The PDK used here is IHP SG13G2 with a modified .lib file: the timing, capacitance and power values were changed, while the .lef, .gds and wire RC files are unchanged. All results below are for the modified .lib, and differ from what the original PDK gives.

<file path="src/rtl/snitch_acc_offload_tracker_pkg.sv">
// Shared constants and credit-update helper for the per-core accelerator offload tracker.
package snitch_acc_offload_tracker_pkg;

    localparam int unsigned AccAddrWidth = 32;
    localparam int unsigned AccOpWidth   = 32;

    typedef enum logic [1:0] {
        CreditHold,
        CreditInc,
        CreditDec
    } credit_op_e;

    // A decrement at zero is a spurious response; the counter saturates instead of wrapping.
    function automatic credit_op_e credit_op(input logic inc, input logic dec, input logic empty);
        if (inc && !dec) return CreditInc;
        if (dec && !inc && !empty) return CreditDec;
        return CreditHold;
    endfunction

endpackage

</file>
<file path="src/rtl/snitch_acc_offload_tracker_fifo.sv">
// Registered (non fall-through) request queue; output is valid the cycle after a push.
module snitch_acc_offload_tracker_fifo #(
    parameter int unsigned Width = 8,
    parameter int unsigned Depth = 2
) (
    input  logic             clk_i,
    input  logic             rst_i,
    input  logic             push_i,
    input  logic [Width-1:0] data_i,
    input  logic             pop_i,
    output logic [Width-1:0] data_o,
    output logic             empty_o,
    output logic             full_o
);

    localparam int unsigned PtrW = (Depth > 1) ? $clog2(Depth) : 1;
    localparam int unsigned CntW = $clog2(Depth + 1);

    logic [Width-1:0] mem_q [Depth];
    logic [PtrW-1:0]  wr_ptr_q, rd_ptr_q;
    logic [CntW-1:0]  cnt_q;
    logic             do_push, do_pop;

    function automatic logic [PtrW-1:0] next_ptr(input logic [PtrW-1:0] ptr);
        return (ptr == PtrW'(Depth - 1)) ? '0 : ptr + 1'b1;
    endfunction

    assign full_o  = (cnt_q == CntW'(Depth));
    assign empty_o = (cnt_q == '0);
    assign do_push = push_i && !full_o;
    assign do_pop  = pop_i && !empty_o;
    assign data_o  = mem_q[rd_ptr_q];

    always_ff @(posedge clk_i or posedge rst_i) begin
        if (rst_i) begin
            for (int unsigned i = 0; i < Depth; i++) mem_q[i] <= '0;
            wr_ptr_q <= '0;
            rd_ptr_q <= '0;
            cnt_q    <= '0;
        end else begin
            if (do_push) begin
                mem_q[wr_ptr_q] <= data_i;
                wr_ptr_q        <= next_ptr(wr_ptr_q);
            end
            if (do_pop) rd_ptr_q <= next_ptr(rd_ptr_q);
            if (do_push && !do_pop) cnt_q <= cnt_q + 1'b1;
            else if (do_pop && !do_push) cnt_q <= cnt_q - 1'b1;
        end
    end

endmodule

</file>
<file path="src/rtl/snitch_acc_offload_tracker.sv">
// Per-core offload stage: queues accelerator requests, caps in-flight offloads with a
// credit counter and registers returning responses toward the core.
module snitch_acc_offload_tracker
    import snitch_acc_offload_tracker_pkg::*;
#(
    parameter int unsigned IdWidth        = 5,
    parameter int unsigned DataWidth      = 32,
    parameter int unsigned ReqDepth       = 2,
    parameter int unsigned MaxOutstanding = 4
) (
    input  logic                                  clk_i,
    input  logic                                  rst_i,
    input  logic [AccAddrWidth-1:0]               core_qaddr_i,
    input  logic [IdWidth-1:0]                    core_qid_i,
    input  logic [AccOpWidth-1:0]                 core_qdata_op_i,
    input  logic [DataWidth-1:0]                  core_qdata_arga_i,
    input  logic [DataWidth-1:0]                  core_qdata_argb_i,
    input  logic [DataWidth-1:0]                  core_qdata_argc_i,
    input  logic                                  core_qvalid_i,
    output logic                                  core_qready_o,
    output logic [AccAddrWidth-1:0]               hive_qaddr_o,
    output logic [IdWidth-1:0]                    hive_qid_o,
    output logic [AccOpWidth-1:0]                 hive_qdata_op_o,
    output logic [DataWidth-1:0]                  hive_qdata_arga_o,
    output logic [DataWidth-1:0]                  hive_qdata_argb_o,
    output logic [DataWidth-1:0]                  hive_qdata_argc_o,
    output logic                                  hive_qvalid_o,
    input  logic                                  hive_qready_i,
    input  logic [DataWidth-1:0]                  hive_pdata_i,
    input  logic [IdWidth-1:0]                    hive_pid_i,
    input  logic                                  hive_perror_i,
    input  logic                                  hive_pvalid_i,
    output logic                                  hive_pready_o,
    output logic [DataWidth-1:0]                  core_pdata_o,
    output logic [IdWidth-1:0]                    core_pid_o,
    output logic                                  core_perror_o,
    output logic                                  core_pvalid_o,
    input  logic                                  core_pready_i,
    output logic [$clog2(MaxOutstanding+1)-1:0]   outstanding_o,
    output logic                                  underflow_o
);

    localparam int unsigned CntW = $clog2(MaxOutstanding + 1);

    typedef struct packed {
        logic [AccAddrWidth-1:0] addr;
        logic [IdWidth-1:0]      id;
        logic [AccOpWidth-1:0]   data_op;
        logic [DataWidth-1:0]    data_arga;
        logic [DataWidth-1:0]    data_argb;
        logic [DataWidth-1:0]    data_argc;
    } acc_req_t;

    typedef struct packed {
        logic [DataWidth-1:0] data;
        logic [IdWidth-1:0]   id;
        logic                 error;
    } acc_rsp_t;

    localparam int unsigned ReqW = $bits(acc_req_t);

    acc_req_t        req_in, req_out;
    acc_rsp_t        rsp_q;
    logic            rsp_valid_q;
    logic [CntW-1:0] outstanding_q, outstanding_d;
    logic            underflow_q;
    logic            fifo_full, fifo_empty;
    logic            req_hs, rsp_in_hs, rsp_out_hs;

    assign req_in = '{addr: core_qaddr_i, id: core_qid_i, data_op: core_qdata_op_i,
                      data_arga: core_qdata_arga_i, data_argb: core_qdata_argb_i,
                      data_argc: core_qdata_argc_i};

    assign core_qready_o = !fifo_full && (outstanding_q < CntW'(MaxOutstanding));
    assign req_hs        = core_qvalid_i && core_qready_o;

    snitch_acc_offload_tracker_fifo #(
        .Width (ReqW),
        .Depth (ReqDepth)
    ) i_req_fifo (
        .clk_i   (clk_i),
        .rst_i   (rst_i),
        .push_i  (req_hs),
        .data_i  (req_in),
        .pop_i   (hive_qvalid_o && hive_qready_i),
        .data_o  (req_out),
        .empty_o (fifo_empty),
        .full_o  (fifo_full)
    );

    assign hive_qvalid_o     = !fifo_empty;
    assign hive_qaddr_o      = req_out.addr;
    assign hive_qid_o        = req_out.id;
    assign hive_qdata_op_o   = req_out.data_op;
    assign hive_qdata_arga_o = req_out.data_arga;
    assign hive_qdata_argb_o = req_out.data_argb;
    assign hive_qdata_argc_o = req_out.data_argc;

    // Single full register: a new response may enter in the same cycle the held one drains.
    assign hive_pready_o = !rsp_valid_q || core_pready_i;
    assign rsp_in_hs     = hive_pvalid_i && hive_pready_o;
    assign rsp_out_hs    = rsp_valid_q && core_pready_i;

    always_ff @(posedge clk_i or posedge rst_i) begin
        if (rst_i) begin
            rsp_q       <= '0;
            rsp_valid_q <= 1'b0;
        end else if (rsp_in_hs) begin
            rsp_q       <= '{data: hive_pdata_i, id: hive_pid_i, error: hive_perror_i};
            rsp_valid_q <= 1'b1;
        end else if (core_pready_i) begin
            rsp_valid_q <= 1'b0;
        end
    end

    assign core_pdata_o  = rsp_q.data;
    assign core_pid_o    = rsp_q.id;
    assign core_perror_o = rsp_q.error;
    assign core_pvalid_o = rsp_valid_q;

    always_comb begin
        outstanding_d = outstanding_q;
        unique case (credit_op(req_hs, rsp_out_hs, outstanding_q == '0))
            CreditInc: outstanding_d = outstanding_q + 1'b1;
            CreditDec: outstanding_d = outstanding_q - 1'b1;
            default:   outstanding_d = outstanding_q;
        endcase
    end

    always_ff @(posedge clk_i or posedge rst_i) begin
        if (rst_i) begin
            outstanding_q <= '0;
            underflow_q   <= 1'b0;
        end else begin
            outstanding_q <= outstanding_d;
            if (rsp_in_hs && (outstanding_q == '0) && !req_hs) underflow_q <= 1'b1;
        end
    end

    assign outstanding_o = outstanding_q;
    assign underflow_o   = underflow_q;

endmodule

</file>
<file path="config.mk">
export PLATFORM = ihp-sg13g2
export DESIGN_NAME = snitch_acc_offload_tracker
export DESIGN_NICKNAME = d
export VERILOG_FILES = /design/src/rtl/snitch_acc_offload_tracker_pkg.sv /design/src/rtl/snitch_acc_offload_tracker_fifo.sv /design/src/rtl/snitch_acc_offload_tracker.sv
export SDC_FILE = /design/constraint.sdc
export NUM_CORES = 1
export LEC_CHECK = 0
export BUFFER_PORTS_ARGS = -buffer_cell sg13g2_buf_1
export CAP_MARGIN = 0
export CORE_UTILIZATION = 48
export DETAILED_ROUTE_END_ITERATION = 6
export LIB_FILES = /design/modified/sg13g2_stdcell_typ_1p20V_25C.lib
export PLACE_DENSITY_LB_ADDON = 0.05
export SLEW_MARGIN = 10
export SYNTH_ARGS = -nofsm -noshare
export SYNTH_HDL_FRONTEND = slang
export SYNTH_HIERARCHICAL = 1
export SYNTH_SLANG_ARGS = --single-unit
</file>
<file path="constraint.sdc">
create_clock -name clk_i -period 7.7 [get_ports clk_i]
set_input_delay 0.77 -clock clk_i [delete_from_list [all_inputs] [get_ports clk_i]]
set_output_delay 0.77 -clock clk_i [all_outputs]
set_load 0.005 [all_outputs]
</file>
<file path="ihp-sg13g2_excerpts/config.mk">
# Excerpt of ihp-sg13g2/config.mk
# The design's config.mk overrides what is set with ?=.
export DONT_USE_CELLS += \
sg13g2_lgcp_1 \
sg13g2_sighold \
sg13g2_slgcp_1 \
sg13g2_dfrbp_2
export CORE_MARGIN ?= 17.5
export PLACE_DENSITY ?= 0.65
export MIN_ROUTING_LAYER    ?= Metal2
export MAX_ROUTING_LAYER    ?= Metal5
</file>
<file path="ihp-sg13g2_excerpts/tech.lef">
# Excerpt of ihp-sg13g2/lef/sg13g2_tech.lef
LAYER Metal1
  TYPE ROUTING ;
  DIRECTION HORIZONTAL ;
  PITCH 0.42 ;
  WIDTH 0.16 ;
END Metal1
LAYER Metal2
  TYPE ROUTING ;
  DIRECTION VERTICAL ;
  PITCH 0.48 ;
  WIDTH 0.20 ;
END Metal2
LAYER Metal3
  TYPE ROUTING ;
  DIRECTION HORIZONTAL ;
  PITCH 0.42 ;
  WIDTH 0.20 ;
END Metal3
LAYER Metal4
  TYPE ROUTING ;
  DIRECTION VERTICAL ;
  PITCH 0.48 ;
  WIDTH 0.20 ;
END Metal4
LAYER Metal5
  TYPE ROUTING ;
  DIRECTION HORIZONTAL ;
  PITCH 0.42 ;
  WIDTH 0.20 ;
END Metal5
# Excerpt of ihp-sg13g2/lef/sg13g2_stdcell.lef
SITE CoreSite
  CLASS CORE ;
  SIZE 0.48 BY 3.78 ;
END CoreSite
</file>
<file path="ihp-sg13g2_excerpts/setRC.tcl">
# Excerpt of ihp-sg13g2/setRC.tcl
# kohm/um and pF/um, for estimates until the routed wires are extracted.
set_layer_rc -layer Metal2 -resistance 2.53519E-03 -capacitance 1.69121E-04
set_layer_rc -layer Metal3 -resistance 1.54329E-03 -capacitance 1.82832E-04
set_layer_rc -layer Metal4 -resistance 6.31424E-04 -capacitance 1.66454E-04
set_layer_rc -layer Metal5 -resistance 6.84051E-04 -capacitance 8.57431E-05
set_wire_rc -signal -resistance 2.07259E-03 -capacitance 1.73072E-04
set_wire_rc -clock -resistance 2.48603E-03 -capacitance 1.44812E-04
</file>
<file path="ihp-sg13g2_excerpts/modified/cells.lib">
/* modified .lib (not the original values) */
/* Excerpt of the modified library that the flow read. Cells: for some kinds of gate, the type with
   the most instances after synthesis (run 1). Some cells of the worst setup path after synthesis
   (run 1) are included. Delay tables are given for some arcs of that path, cut to the rows and
   columns near its slews and loads. The other tables are samples, cut to their first index points.
   Everything else is left out. */
/* /design/modified/sg13g2_stdcell_typ_1p20V_25C.lib (modified) */
library (sg13g2_stdcell_typ_1p20V_25C) {
  delay_model : table_lookup;
  capacitive_load_unit (1,pf);
  leakage_power_unit : "1pW";
  time_unit : "1ns";
  voltage_unit : "1V";
  input_threshold_pct_fall : 50;
  input_threshold_pct_rise : 50;
  nom_voltage : 1.2;
  output_threshold_pct_fall : 50;
  output_threshold_pct_rise : 50;
  slew_lower_threshold_pct_fall : 20;
  slew_lower_threshold_pct_rise : 20;
  slew_upper_threshold_pct_fall : 80;
  slew_upper_threshold_pct_rise : 80;
  power_lut_template (POWER_7x7ds1) {
    variable_1 : input_transition_time;
    variable_2 : total_output_net_capacitance;
  }
  lu_table_template (TIMING_DELAY_7x7ds1) {
    variable_1 : input_net_transition;
    variable_2 : total_output_net_capacitance;
  }
  power_lut_template (passive_POWER_7x1ds1) {
    variable_1 : input_transition_time;
  }
  cell (sg13g2_a21oi_1) {
    area : 9.072;
    cell_leakage_power : 183.163;
    pin (Y) {
      direction : "output";
      function : "!((A1*A2)+B1)";
      max_capacitance : 0.3;
      timing () {
        related_pin : "A1";
        timing_sense : negative_unate;
        timing_type : combinational;
        cell_rise (TIMING_DELAY_7x7ds1) {
          index_1 ("0.0186, 0.0966, 0.174");
          index_2 ("0.001, 0.0234, 0.039");
          values ( \
            "0.0351826, 0.134027, 0.201552", \
            "0.0544859, 0.158371, 0.226214", \
            "0.0650524, 0.178839, 0.247545" \
          );
        }
      }
    }
    pin (A1) {
      direction : "input";
      capacitance : 0.00358656;
      rise_capacitance : 0.00355324;
      fall_capacitance : 0.00361988;
    }
    pin (A2) {
      direction : "input";
      capacitance : 0.00362889;
      rise_capacitance : 0.00368403;
      fall_capacitance : 0.00357376;
    }
    pin (B1) {
      direction : "input";
      capacitance : 0.00342517;
      rise_capacitance : 0.00350907;
      fall_capacitance : 0.00334127;
    }
  }
  cell (sg13g2_and2_1) {
    area : 9.072;
    cell_leakage_power : 317.879;
    pin (X) {
      direction : "output";
      function : "(A*B)";
      max_capacitance : 0.3;
      timing () {
        related_pin : "A";
        timing_sense : positive_unate;
        timing_type : combinational;
        cell_rise (TIMING_DELAY_7x7ds1) {
          index_1 ("0.0186, 0.0966");
          index_2 ("0.001, 0.0234");
          values ( \
            "0.0444193, 0.0905049", \
            "0.0659864, 0.112724" \
          );
        }
      }
    }
    pin (A) {
      direction : "input";
      capacitance : 0.00302565;
      rise_capacitance : 0.0030278;
      fall_capacitance : 0.00302348;
    }
    pin (B) {
      direction : "input";
      capacitance : 0.00301798;
      rise_capacitance : 0.0030815;
      fall_capacitance : 0.00295446;
    }
  }
  cell (sg13g2_buf_8) {
    area : 23.5872;
    cell_leakage_power : 1177.57;
    pin (X) {
      direction : "output";
      function : "A";
      max_capacitance : 2.4;
      timing () {
        related_pin : "A";
        timing_sense : positive_unate;
        timing_type : combinational;
        cell_rise (TIMING_DELAY_7x7ds1) {
          index_1 ("0.0186, 0.0966, 0.174");
          index_2 ("0.001, 0.1872, 0.312");
          values ( \
            "0.0413441, 0.0952461, 0.127708", \
            "0.0693221, 0.124094, 0.156446", \
            "0.0875242, 0.143749, 0.176031" \
          );
        }
      }
      internal_power () {
        related_pin : "A";
        rise_power (POWER_7x7ds1) {
          index_1 ("0.0186, 0.0966, 0.174");
          index_2 ("0.001, 0.1872");
          values ( \
            "0.0398585, 0.0444171", \
            "0.0390733, 0.0422277", \
            "0.039564, 0.0415675" \
          );
        }
      }
    }
    pin (A) {
      direction : "input";
      capacitance : 0.00813749;
      rise_capacitance : 0.00827341;
      fall_capacitance : 0.00800158;
    }
  }
  cell (sg13g2_dfrbpq_1) {
    area : 48.9888;
    cell_leakage_power : 1230.34;
    pin (Q) {
      direction : "output";
      function : "IQ";
      max_capacitance : 0.3;
      timing () {
        related_pin : "CLK";
        timing_sense : non_unate;
        timing_type : rising_edge;
        cell_rise (TIMING_DELAY_7x7ds1) {
          index_1 ("0.0186, 0.0966");
          index_2 ("0.001, 0.0234");
          values ( \
            "0.0922241, 0.130718", \
            "0.114391, 0.153224" \
          );
        }
      }
    }
    pin (CLK) {
      direction : "input";
      capacitance : 0.00326822;
      rise_capacitance : 0.00350383;
      fall_capacitance : 0.00299334;
      internal_power () {
        rise_power (passive_POWER_7x1ds1) {
          index_1 ("0.0186, 0.0966, 0.174");
          values ( \
            "0.0162388, 0.0156709, 0.0157097" \
          );
        }
      }
    }
    pin (D) {
      direction : "input";
      capacitance : 0.00167515;
      rise_capacitance : 0.00166325;
      fall_capacitance : 0.00168707;
    }
    pin (RESET_B) {
      direction : "input";
      capacitance : 0.00600226;
      rise_capacitance : 0.00601398;
      fall_capacitance : 0.00599249;
    }
    ff (IQ,IQN) {
      clear : "RESET_B'";
      clocked_on : "CLK";
      next_state : "D";
    }
  }
  cell (sg13g2_inv_1) {
    area : 5.4432;
    cell_leakage_power : 121.596;
    pin (Y) {
      direction : "output";
      function : "!(A)";
      max_capacitance : 0.3;
      timing () {
        related_pin : "A";
        timing_sense : negative_unate;
        timing_type : combinational;
        cell_rise (TIMING_DELAY_7x7ds1) {
          index_1 ("0.0186, 0.0966, 0.174");
          index_2 ("0.001, 0.0234, 0.039");
          values ( \
            "0.0224155, 0.0925376, 0.139669", \
            "0.0434184, 0.138843, 0.187853", \
            "0.0539106, 0.175523, 0.230248" \
          );
        }
      }
    }
    pin (A) {
      direction : "input";
      capacitance : 0.00381371;
      rise_capacitance : 0.00388254;
      fall_capacitance : 0.00374489;
    }
  }
  cell (sg13g2_mux2_1) {
    area : 18.144;
    cell_leakage_power : 438.483;
    pin (X) {
      direction : "output";
      function : "(!S*A0)+(S*A1)";
      max_capacitance : 0.3;
      timing () {
        related_pin : "A0";
        timing_sense : positive_unate;
        timing_type : combinational;
        cell_rise (TIMING_DELAY_7x7ds1) {
          index_1 ("0.0186, 0.0966, 0.174");
          index_2 ("0.001, 0.0234");
          values ( \
            "0.0660981, 0.125182", \
            "0.0958103, 0.155173", \
            "0.116029, 0.176139" \
          );
        }
      }
      internal_power () {
        related_pin : "S";
        rise_power (POWER_7x7ds1) {
          index_1 ("0.0186, 0.0966, 0.174");
          index_2 ("0.001, 0.0234");
          values ( \
            "0.00971214, 0.0101194", \
            "0.00961441, 0.010001", \
            "0.00958103, 0.00989186" \
          );
        }
      }
    }
    pin (A0) {
      direction : "input";
      capacitance : 0.00258591;
      rise_capacitance : 0.0026254;
      fall_capacitance : 0.00254641;
    }
    pin (A1) {
      direction : "input";
      capacitance : 0.00268269;
      rise_capacitance : 0.00272202;
      fall_capacitance : 0.00264336;
    }
    pin (S) {
      direction : "input";
      capacitance : 0.00469679;
      rise_capacitance : 0.00473983;
      fall_capacitance : 0.00465375;
    }
  }
  cell (sg13g2_nand2b_1) {
    area : 9.072;
    cell_leakage_power : 209.647;
    pin (Y) {
      direction : "output";
      function : "!(!A_N*B)";
      max_capacitance : 0.3;
    }
    pin (A_N) {
      direction : "input";
      capacitance : 0.00295968;
      rise_capacitance : 0.00299917;
      fall_capacitance : 0.00292018;
    }
    pin (B) {
      direction : "input";
      capacitance : 0.00399349;
      rise_capacitance : 0.0041497;
      fall_capacitance : 0.00383729;
    }
  }
  cell (sg13g2_nand2b_2) {
    area : 14.5152;
    pin (Y) {
      direction : "output";
      function : "!(!A_N*B)";
      max_capacitance : 0.6;
      timing () {
        related_pin : "A_N";
        timing_sense : positive_unate;
        timing_type : combinational;
        cell_fall (TIMING_DELAY_7x7ds1) {
          index_1 ("0.0186, 0.0966, 0.174");
          index_2 ("0.001, 0.0468, 0.078");
          values ( \
            "0.092635, 0.207056, 0.280471", \
            "0.134626, 0.249294, 0.322804", \
            "0.163393, 0.279473, 0.353009" \
          );
        }
      }
    }
    pin (A_N) {
      direction : "input";
      capacitance : 0.00290358;
      rise_capacitance : 0.00294636;
      fall_capacitance : 0.00286081;
    }
    pin (B) {
      direction : "input";
      capacitance : 0.00741267;
      rise_capacitance : 0.00753506;
      fall_capacitance : 0.00729028;
    }
  }
  cell (sg13g2_nor2b_1) {
    area : 9.072;
    cell_leakage_power : 166.73;
    pin (Y) {
      direction : "output";
      function : "!(A+!B_N)";
      max_capacitance : 0.3;
      timing () {
        related_pin : "A";
        timing_sense : negative_unate;
        timing_type : combinational;
        cell_rise (TIMING_DELAY_7x7ds1) {
          index_1 ("0.0186, 0.0966, 0.174");
          index_2 ("0.001, 0.0234, 0.039");
          values ( \
            "0.0395606, 0.188259, 0.289247", \
            "0.0652446, 0.227763, 0.32888", \
            "0.0790903, 0.265218, 0.36793" \
          );
        }
      }
    }
    pin (A) {
      direction : "input";
      capacitance : 0.00306965;
      rise_capacitance : 0.00314725;
      fall_capacitance : 0.00299206;
    }
    pin (B_N) {
      direction : "input";
      capacitance : 0.00237923;
      rise_capacitance : 0.00241094;
      fall_capacitance : 0.00234753;
    }
  }
  cell (sg13g2_o21ai_1) {
    area : 9.072;
    cell_leakage_power : 221.62;
    pin (Y) {
      direction : "output";
      function : "!((A1+A2)*B1)";
      max_capacitance : 0.3;
      timing () {
        related_pin : "A1";
        timing_sense : negative_unate;
        timing_type : combinational;
        cell_rise (TIMING_DELAY_7x7ds1) {
          index_1 ("0.0186, 0.0966, 0.174");
          index_2 ("0.001, 0.0234");
          values ( \
            "0.043447, 0.145358", \
            "0.0619764, 0.166421", \
            "0.0740246, 0.184447" \
          );
        }
      }
    }
    pin (A1) {
      direction : "input";
      capacitance : 0.00387728;
      rise_capacitance : 0.00398381;
      fall_capacitance : 0.00377076;
    }
    pin (A2) {
      direction : "input";
      capacitance : 0.00384169;
      rise_capacitance : 0.00405667;
      fall_capacitance : 0.00362671;
    }
    pin (B1) {
      direction : "input";
      capacitance : 0.00369107;
      rise_capacitance : 0.00379456;
      fall_capacitance : 0.00358759;
    }
  }
  cell (sg13g2_or2_1) {
    area : 9.072;
    cell_leakage_power : 171.194;
    pin (X) {
      direction : "output";
      function : "(A+B)";
      max_capacitance : 0.3;
      timing () {
        related_pin : "A";
        timing_sense : positive_unate;
        timing_type : combinational;
        cell_rise (TIMING_DELAY_7x7ds1) {
          index_1 ("0.0186, 0.0966, 0.174");
          index_2 ("0.001, 0.0234");
          values ( \
            "0.0450934, 0.0978728", \
            "0.0748243, 0.128022", \
            "0.0939976, 0.147891" \
          );
        }
      }
    }
    pin (A) {
      direction : "input";
      capacitance : 0.00338219;
      rise_capacitance : 0.00336924;
      fall_capacitance : 0.00339512;
    }
    pin (B) {
      direction : "input";
      capacitance : 0.00314705;
      rise_capacitance : 0.00321808;
      fall_capacitance : 0.00307602;
    }
  }
  cell (sg13g2_xnor2_1) {
    area : 14.5152;
    cell_leakage_power : 278.517;
    pin (Y) {
      direction : "output";
      function : "!(A^B)";
      max_capacitance : 0.3;
      timing () {
        related_pin : "A";
        timing_sense : non_unate;
        timing_type : combinational;
        cell_rise (TIMING_DELAY_7x7ds1) {
          index_1 ("0.0186, 0.0966");
          index_2 ("0.001, 0.0234, 0.039");
          values ( \
            "0.0456927, 0.156589, 0.232131", \
            "0.0688278, 0.18361, 0.259458" \
          );
        }
      }
    }
    pin (A) {
      direction : "input";
      capacitance : 0.00522826;
      rise_capacitance : 0.00525913;
      fall_capacitance : 0.0051974;
    }
    pin (B) {
      direction : "input";
      capacitance : 0.00473213;
      rise_capacitance : 0.00475194;
      fall_capacitance : 0.00471232;
    }
  }
}
</file>
The following results are with the modified .lib, not the original.
## Cells and area after synthesis (run 1), for the excerpt's cell types

Cells by type:

| cell type | number | area (um^2) |
|---|---|---|
| mux2_1 | 535 | 9707.0 |
| dfrbpq_1 | 377 | 18468.8 |
| buf_8 | 37 | 872.7 |
| o21ai_1 | 6 | 54.4 |
| inv_1 | 6 | 32.7 |
| a21oi_1 | 4 | 36.3 |
| or2_1 | 4 | 36.3 |
| nand2b_1 | 3 | 27.2 |
| nor2b_1 | 3 | 27.2 |
| and2_1 | 2 | 18.1 |
| nand2b_2 | 1 | 14.5 |
| xnor2_1 | 1 | 14.5 |
| types not in the excerpt (15) | 42 | 379.2 |
| all cells | 1021 | 29689.0 |

## Cell delays on the worst setup path before layout (run 1)

Ideal clock, no wire load.

- Kind: in2out
- Input arrival: 0.7700 ns

Arc by arc:

| cell type | pins | edges | slew at the input (ns) | output load (pF) | arc delay (ns) |
|---|---|---|---|---|---|
| nand2b_2 | A_N->Y | fall->fall | 0.0000 | 0.0161 | 0.1202 |

- Arrival: 0.8902 ns
- Required time: 6.9300 ns
- Path slack: 6.0398 ns

The following results are with the modified .lib, not the original.
==> impl_metrics.toml, run 1 <==
[run_status]
status = "completed"

[cells_and_area]
fillers = 2985
multiInputGateArea_um2 = 10090
final_area_um2 = 35090
drive_above_1_share_pct = 4.066
area_growth_pct = 18.19
ff_latch_area_um2 = 18470
fin_nets = 1783
diodes = 0

[pwr]
ir_drop_mv = 3.389
power.density_nw_per_um2 = 287.5
p_leak_nw = 2702

[detailed_routing]
wl_metal4_um = 112
drt_first_pass_iters = 4
wl_per_cell_um = 36.49
ant_nets = 0
initialDrtViolationCount = 356
drcViolationCount = 0
vias = 9644
top_layer_used = "Metal4"
vias_per_cell = 6.127
wl_um = 57440
routedLengthmetal2_um = 28870
dr_wl_metal3_um = 28460

[floorplanning]
dieArea_um2 = 80490
die_y_um = 283.7
start_util_pct = 48.69
num_rows = 65
core_area_um2 = 60970
die_x_um = 283.7
n_tap_cell = 0
io_pins = 420

[cts]
path_clk_slew_ns = 0.02
numClockSinks = 377
cts_resized = 0
post-cts-setup-buffer-count = 0
cts_buffers = 57
clk_latency_ns = 0.22
cts-htree-levels = 3
root_buffer = "buf_8"
cts_buffer_depth = 3
tritoncts = "built"
postCtsHoldBufs = 0

[grt]
grt_usage_pct = 9.217
antenna_found_initial = 0
first_global_vias = 11380
grt_overflow = 0
grt_first_pass_wirelength_um = 86160
grt_max_degree = 9

[logic_synthesis]
yosysTopAreaCellShare_pct = 62.21
synth.most_common_cell = "mux2_1"
netlist_area_um2 = 29690
yosysWarnings = 4
synthFlopType = "dfrbpq_1"
yosysTopAreaCell = "dfrbpq_1"
avgSynthCellArea_um2 = 29.08
ys_types = 27
synthCells = 1021
ys_top_cells_by_area = "dfrbpq_1, mux2_1, buf_8"
ys_top_cells_by_count = "mux2_1, dfrbpq_1, buf_8"
ys_seq_area_share_pct = 62.21
synth-seq-cells = 377
synth_fp_nets = 1230

[timing]
fin_crit_sh_pct = 32.08
maxSlewViolCount = 0
tightest_slew_ns = 0.6373
hold_viol = 0
min_period_ns = 2.470
drv_fanout = 0
maxClockFrequency_mhz = 404.8
setup-tns-final_ns = 0
finalSetupViolations = 0
max_slew_margin_pct = 74.58
finalClockSkew_ns = 0.005362
rsz0062_at_grt = "false"

[setup_path]
cp-start-kind = "input port"
critPathRequiredTime_ns = 7.85
crit_fanout = 8
crit_type = "in2reg"
cp-end-kind = "flip-flop"
arrival_ns = 2.62

[placed_design]
gp_congestion = 0.5845
placed_area_um2 = 32640
portBuffers = 419
hpwl_um = 45760

[job]
maxCapViolCount = 0

[worst_hold_path]
hold_path.class = "reg2reg"
==> flip-flops by register name (all words and copies together), names as in the netlist <==
register             flops
i_req_fifo/mem_q       330
core_pdata_o            32
core_pid_o               5
outstanding_o            3
i_req_fifo/cnt_q         2
core_perror_o            1
core_pvalid_o            1
i_req_fifo/rd_ptr_q      1
i_req_fifo/wr_ptr_q      1
underflow_o              1
==> metrics by stage <==
step | setup slack [ns] | util [%] | total power, W | hold slack, ns | instances
3_5_place_dp | 5.000 | 53.53 | 0.008477 | 0.1875 | 1515
3_3_place_gp | 5.068 | 53.53 | 0.008459 | 0.1839 | 1515
5_1_grt | 5.100 | 57.55 | 0.01047 | 0.1994 | 1574
6_report | 5.230 | 57.55 | 0.01009 | 0.1911 | 1574
2_1_floorplan | 0.06158 | - | 0.007881 | 0.1754 | 1021
4_1_cts | 5.253 | 57.55 | 0.01016 | 0.1906 | 1574
==> layout by cell type (no fill, tap or decap), drive strengths merged <==
master    n
xor2      1
a22oi     1
or2       4
mux2    535
and2      2
buf     617
inv       6
nand4     1
nor3      3
a21oi     4
o21ai     6
xnor2     1
nand2     2
nand3     1
nand2b    4
nor2      4
nor2b     4
dfrbpq  377
nor4      1
==> per-layer routing <==
metal	GRT usage, %	vias to the layer above
Metal1	-	5066
Metal2	20.94	4544
Metal3	16.31	34
Metal4	0	0
Metal5	0	-
==> worst max-delay path, cell delays in order <==
cell and delay [ns]:
buf_1 0.06, and2_1 0.07, inv_1 0.07, nor3_1 0.53
buf_1 0.23, buf_1 0.17, buf_1 0.18, buf_1 0.18
buf_1 0.18, mux2_1 0.18
==> worst paths after layout <==
kind / from / endpoint / slack [ns] / depth (start not counted)
max reg2reg: i_req_fifo/cnt_q[1]$_DFFE_PP0P_ / i_req_fifo/mem_q[213]$_DFFE_PP0P_ / 5.44 / 11
min: outstanding_o[1]$_DFFE_PP0P_ / outstanding_o[1]$_DFFE_PP0P_ / 0.19 / 1
max: core_qvalid_i / i_req_fifo/mem_q[213]$_DFFE_PP0P_ / 5.23 / 10
max in group asynchronous: rst_i / i_req_fifo/mem_q[177]$_DFFE_PP0P_ / 5.94 / 7
min reg2reg: outstanding_o[1]$_DFFE_PP0P_ / outstanding_o[1]$_DFFE_PP0P_ / 0.19 / 1
min in group asynchronous: rst_i / core_pdata_o[8]$_DFFE_PP0P_ / 0.80 / 2
==> cells by family after synthesis <==
| family | Yosys count | share of synthesized area (%) |
|---|---|---|
| compound gates | 11 | 0.3421 |
| xor+xnor | 2 | 0.09778 |
| simple gates | 26 | 0.8495 |
| mux | 535 | 32.70 |
| flops | 377 | 62.21 |
| buf+inv | 70 | 3.807 |
==> area by class of cell <==
class                      count  share of cell area (%)
sequential                   377                   52.63
multi-input combinational    574                   28.75
timing repair buffer         558                   11.54
clock buffer                  59                   6.980
inverter                       6                 0.09307
==> where the power goes <==
part / total [W] / internal [W] / switching [W]
clock: 0.00167 / 0.00110 / 0.000574
combinational: 0.00236 / 0.00148 / 0.000886
sequential: 0.00605 / 0.00576 / 0.000287
(Power assumes the default switching activity.)
==> run 2: changes to the inputs <==
==> constraint.sdc (replaced) <==
create_clock -name clk_i -period 2.4 [get_ports clk_i]
set_input_delay 0.24 -clock clk_i [delete_from_list [all_inputs] [get_ports clk_i]]
set_output_delay 0.24 -clock clk_i [all_outputs]
set_load 0.005 [all_outputs]
The following results are with the modified .lib, not the original.
==> run 2 against run 1 <==
Net effect:
- highest routed layer unchanged
- global-route usage down 0.18 points
- largest cell class unchanged
- worst hold slack worse by 0.032 ns
- sequential power rose to 3.2 times the previous value
- core utilization up 0.18 points
- clock power rose to 3.2 times the previous value
- die area unchanged
- register-to-register slack worse by 4.6 ns
- non-clock buffer count up 13
==> impl_metrics.toml, run 2 (synthesized netlist as in run 1, its figures left out) <==
[grt]
grt_overflow = 0
antenna_found_initial = 0
grt_usage_pct = 9.041
grt_max_degree = 9
first_global_vias = 11220
grt_first_pass_wirelength_um = 84040

[pwr]
p_leak_nw = 2690
p_sw_share_pct = 17.27
pwr-share-seq_pct = 60.0
power.density_nw_per_um2 = 919.7
p_comb_share_pct = 23.5
p_sw_w = 0.005592
ir_drop_mv = 9.502
p_clk_share_pct = 16.6
p_int_w = 0.02678

[placed_design]
hpwl_um = 45690
preCtsSetupSlack_ns = 0.8853
placed_area_um2 = 32750
gp_congestion = 0.5833
portBuffers = 419

[setup_path]
cp-end-kind = "flip-flop"
reg2reg_to = "i_req_fifo/mem_q[157]$_DFFE_PP0P_"
cp_slowest_stage_delay_ns = 0.29
crit_path_start = "i_req_fifo/cnt_q[1]$_DFFE_PP0P_"
cpMaxStageDelayCell = "nor3_2"
arrival_ns = 1.67
cp_num_cells = 9
critical_path.endpoint = "i_req_fifo/mem_q[157]$_DFFE_PP0P_"
crit_chain = "nor2b_2 -> nor2_2 -> and2_1 -> inv_1 -> nor3_2 -> buf_1 -> buf_1 -> buf_1 -> mux2_1"
cp-start-kind = "flip-flop"
crit_type = "reg2reg"
critPathRequiredTime_ns = 2.55
path_buf_inv = 4
critical_path.top_delay_family = "simple AND/OR/NAND/NOR gates"
crit_fanout = 8
r2r_cells = 9
crit_top_cell = "buf_1"
rrSetupSlack_ns = 0.88
rr_startpoint = "i_req_fifo/cnt_q[1]$_DFFE_PP0P_"

[detailed_routing]
wl_um = 57310
ant_nets = 0
drt_first_pass_iters = 4
wl_per_cell_um = 36.11
vias = 9699
initialDrtViolationCount = 431
drcViolationCount = 0
vias_per_cell = 6.112

[timing]
maxClockFrequency_mhz = 660.0
fin_crit_sh_pct = 63.13
hold_viol = 0
setup-tns-final_ns = 0
maxSlewViolCount = 0
drv_fanout = 0
rsz0062_at_grt = "false"
min_period_ns = 1.515
finalClockSkew_ns = 0.004903
tightest_slew_ns = 0.3187
max_slew_margin_pct = 87.29
finalSetupViolations = 0
fin_ws_ns = 0.8849

[floorplanning]
core_area_um2 = 60970
die_y_um = 283.7
io_pins = 420
start_util_pct = 48.69
die_x_um = 283.7
dieArea_um2 = 80490
num_rows = 65
n_tap_cell = 0

[cells_and_area]
drive_above_1_share_pct = 4.474
regMostFlops = "i_req_fifo/mem_q"
area_growth_pct = 18.57
largest_register_ffs = 330
final_cell_mix = "buf_1, mux2_1, dfrbpq_1, buf_16, buf_8"
fin_nets = 1796
final_common_cell = "buf_1"
final_area_um2 = 35200
diodes = 0

[cts]
postCtsHoldBufs = 0
numClockSinks = 377
clk_latency_ns = 0.22
cts_buffers = 57
cts_resized = 0
tritoncts = "built"
post-cts-setup-buffer-count = 0
cts-htree-levels = 3
path_clk_slew_ns = 0.02
cts_buffer_depth = 3
root_buffer = "buf_8"

[worst_hold_path]
hold_path.class = "in2reg"

[job]
maxCapViolCount = 0

[run_status]
status = "completed"
run 2: cell types whose count changed in the layout (fill, tap and decap cells not counted):
cell	previous run	this run
inv_1	6	5
inv_4	0	1
buf_1	558	565
buf_2	0	6
run 2: worst min-delay path by stage:
stage                                  from                           end  cells after the start
2_1_floorplan  outstanding_o[1]$_DFFE_PP0P_  outstanding_o[1]$_DFFE_PP0P_                      1
3_3_place_gp        underflow_o$_DFFE_PP0P_       underflow_o$_DFFE_PP0P_                      1
3_5_place_dp        underflow_o$_DFFE_PP0P_       underflow_o$_DFFE_PP0P_                      1
4_1_cts                     hive_pdata_i[0]   core_pdata_o[0]$_DFFE_PP0P_                      2
5_1_grt                    hive_pdata_i[24]  core_pdata_o[24]$_DFFE_PP0P_                      2
6_report                    hive_pdata_i[0]   core_pdata_o[0]$_DFFE_PP0P_                      2
run 2: power groups by stage:
stage	registers [W]	clock network, W	logic, W
2_1_floorplan	0.0192	0	0.00578
3_3_place_gp	0.0195	0	0.00773
3_5_place_dp	0.0195	0	0.00775
4_1_cts	0.0194	0.00540	0.00778
5_1_grt	0.0196	0.00561	0.00830
6_report	0.0194	0.00536	0.00760
run 2: cell type report:
cell class	count	area, um2
sequential	377	18470
timing repair buffer	571	4155
clock buffer	59	2449
inverter	6	38.10
multi-input combinational	574	10090
fill	2988	25770
run 2: metrics by stage:
stage / hold slack (ns) / total power (W) / util (%) / instances
CTS: 0.1255 / 0.03261 / 57.73 / 1587
floorplan: 0.1754 / 0.02498 / - / 1021
finish: 0.1588 / 0.03237 / 57.73 / 1587
detailed placement: 0.1865 / 0.02722 / 53.72 / 1528
global placement: 0.1876 / 0.02719 / 53.72 / 1528
global route: 0.1231 / 0.03356 / 57.73 / 1587
run 2: metal layers:
metal   global-route usage, %  vias up  routed length [um]
Metal4                0.08011        0                 375
Metal3                  16.10       50               28620
Metal1                      -     5113                   -
Metal5                      0        -                   0
Metal2                  20.33     4536               28310
==> run 3: changes to the inputs <==
==> constraint.sdc (replaced) <==
create_clock -name clk_i -period 1.4 [get_ports clk_i]
set_input_delay 0.14 -clock clk_i [delete_from_list [all_inputs] [get_ports clk_i]]
set_output_delay 0.14 -clock clk_i [all_outputs]
set_load 0.005 [all_outputs]
The following results are with the modified .lib, not the original.
==> run 3 against run 2 <==
Net effect:
- sequential share of layout area down 0.48 points
- first-iteration DRC count is 15% lower
- clock skew is 0.0031 ns higher
- combinational power increased by 76%
- via count rose by 0.15%
- worst hold slack worse by 0.099 ns
- power up 73%
- global-route usage up 0.23 points
- design area grew 0.92%
- clock-buffer cell count is the same
- critical endpoint is now i_req_fifo/mem_q[237]$_DFFE_PP0P_
==> impl_metrics.toml, run 3 (synthesized netlist as in run 1, its figures left out) <==
[grt]
grt_max_degree = 9
grt_first_pass_wirelength_um = 86210
use_metal4_pct = 0
grt_usage_pct = 9.271
grt_overflow = 0
metal2_usage_pct = 20.22
grtUsagemetal3_pct = 17.07
first_global_vias = 11410
grt.busiest_layer = "Metal2"
antenna_found_initial = 0

[cts]
path_clk_slew_ns = 0.02
root_buffer = "buf_8"
clk_latency_ns = 0.22
tritoncts = "built"
numClockSinks = 377
cts_buffers = 57
cts_buffer_depth = 3
cts-htree-levels = 3
postCtsHoldBufs = 0

[placed_design]
hpwl_um = 46870
portBuffers = 419
gp_congestion = 0.5754

[detailed_routing]
ant_nets = 0
wl_um = 58340
wl_per_cell_um = 36.30
initialDrtViolationCount = 366
vias = 9714
drt_first_pass_iters = 4
vias_per_cell = 6.045
drcViolationCount = 0

[setup_path]
cp-start-kind = "flip-flop"
rr_startpoint = "i_req_fifo/cnt_q[1]$_DFFE_PP0P_"
arrival_ns = 1.43
crit_fanout = 8
crit_chain = "nor2b_2 -> nor2_2 -> and2_1 -> inv_1 -> nor3_1 -> buf_2 -> buf_8 -> buf_1 -> mux2_1"
critPathRequiredTime_ns = 1.55
r2r_cells = 9
cpMaxStageDelayCell = "nor3_1"
critical_path.top_delay_family = "simple AND/OR/NAND/NOR gates"
reg2reg_to = "i_req_fifo/mem_q[237]$_DFFE_PP0P_"
crit_type = "reg2reg"
cp-end-kind = "flip-flop"
cp_slowest_stage_delay_ns = 0.17
path_buf_inv = 4
rrSetupSlack_ns = 0.12

[pwr]
ir_drop_mv = 30.50
power.density_nw_per_um2 = 1572
p_leak_nw = 2682
total_power_w = 0.05585

[cells_and_area]
final_common_cell = "buf_1"
fin_nets = 1816
multiInputGateArea_um2 = 10090
final_cell_mix = "buf_1, mux2_1, dfrbpq_1, buf_16, buf_2"
regMostFlops = "i_req_fifo/mem_q"
largest_register_ffs = 330
drive_above_1_share_pct = 6.534
area_growth_pct = 19.65
diodes = 0
ff_latch_area_um2 = 18470
fillers = 2983

[floorplanning]
die_x_um = 283.7
die_y_um = 283.7
io_pins = 420
num_rows = 65
dieArea_um2 = 80490
n_tap_cell = 0
core_area_um2 = 60970
start_util_pct = 48.69

[timing]
min_period_ns = 1.281
drv_fanout = 0
fin_crit_sh_pct = 91.52
finalClockSkew_ns = 0.008035
finalSetupViolations = 0
rsz0062_at_grt = "false"
maxClockFrequency_mhz = 780.5
maxSlewViolCount = 0
hold_viol = 0
setup-tns-final_ns = 0
max_slew_margin_pct = 89.74
tightest_slew_ns = 0.2573

[worst_hold_path]
hold_path_end = "core_pdata_o[21]$_DFFE_PP0P_"
hold_path.class = "in2reg"
worstHoldPathCells = 2
min_from = "hive_pdata_i[21]"

[run_status]
status = "completed"

[job]
maxCapViolCount = 0
## run 3: changes by cell type in the layout (fill, tap and decap cells not counted), sizes merged
cell	before	now
buf	630	650
## run 3: layout make-up
class / count / area share (%)
multi-input combinational: 574 / 28.40
clock buffer: 59 / 6.895
inverter: 6 / 0.1277
timing repair buffer: 591 / 12.58
sequential: 377 / 51.99
## run 3: timing repair
action                     in CTS  in global routing
setup buffers                   0                  0
gates resized for setup         0                  1
setup endpoints to repair       0                  4
## run 3: worst max-delay path by stage
| stage | startpoint | to | slack (ns) | cells past startpoint |
|---|---|---|---|---|
| 6_report | i_req_fifo/cnt_q[1]$_DFFE_PP0P_ | i_req_fifo/mem_q[237]$_DFFE_PP0P_ | 0.12 | 9 |
| 2_1_floorplan | rst_i | core_pdata_o[0]$_DFFE_PP0P_ | 0.24 | 1 |
| 3_3_place_gp | i_req_fifo/cnt_q[1]$_DFFE_PP0P_ | i_req_fifo/mem_q[189]$_DFFE_PP0P_ | 0.16 | 9 |
| 3_5_place_dp | i_req_fifo/cnt_q[1]$_DFFE_PP0P_ | i_req_fifo/mem_q[201]$_DFFE_PP0P_ | 0.12 | 9 |
| 5_1_grt | i_req_fifo/cnt_q[1]$_DFFE_PP0P_ | i_req_fifo/mem_q[193]$_DFFE_PP0P_ | 0.007 | 9 |
| 4_1_cts | i_req_fifo/cnt_q[1]$_DFFE_PP0P_ | i_req_fifo/mem_q[193]$_DFFE_PP0P_ | 0.1 | 9 |
## run 3: worst reg2reg max path, stage by stage (launching register included)
cell and delay (ns):
dfrbpq_1 0.13, nor2b_2 0.13, nor2_2 0.10, and2_1 0.09
inv_1 0.07, nor3_1 0.17, buf_2 0.12, buf_8 0.07
buf_1 0.15, mux2_1 0.18
## run 3: where the power goes
part | total (W) | switching (W) | internal (W)
Sequential | 0.0333 | 0.00161 | 0.0317
Combinational | 0.0134 | 0.00493 | 0.00842
Clock | 0.00920 | 0.00316 | 0.00603
Total | 0.0559 | 0.00971 | 0.0461
## run 3: per-stage QoR
step | instance area [um2] | worst slack, ns | instances | hold WS, ns | util (%)
floorplan | 29700 | 0.2413 | 1021 | 0.1754 | -
global placement | 33070 | 0.1585 | 1548 | 0.1874 | 54.24
detailed placement | 33070 | 0.1214 | 1548 | 0.1968 | 54.24
CTS | 35520 | 0.09950 | 1607 | 0.02400 | 58.25
global route | 35520 | 0.006953 | 1607 | 0.01714 | 58.26
finish | 35520 | 0.1188 | 1607 | 0.05951 | 58.26
## run 3: metal layers
metal   up-vias  routed length, um  share of wire (%)
Metal1     5134                  -                  -
Metal5        -                  0                  0
Metal3       41              29740                 51
Metal2     4539              28200                 48
Metal4        0                396               0.68
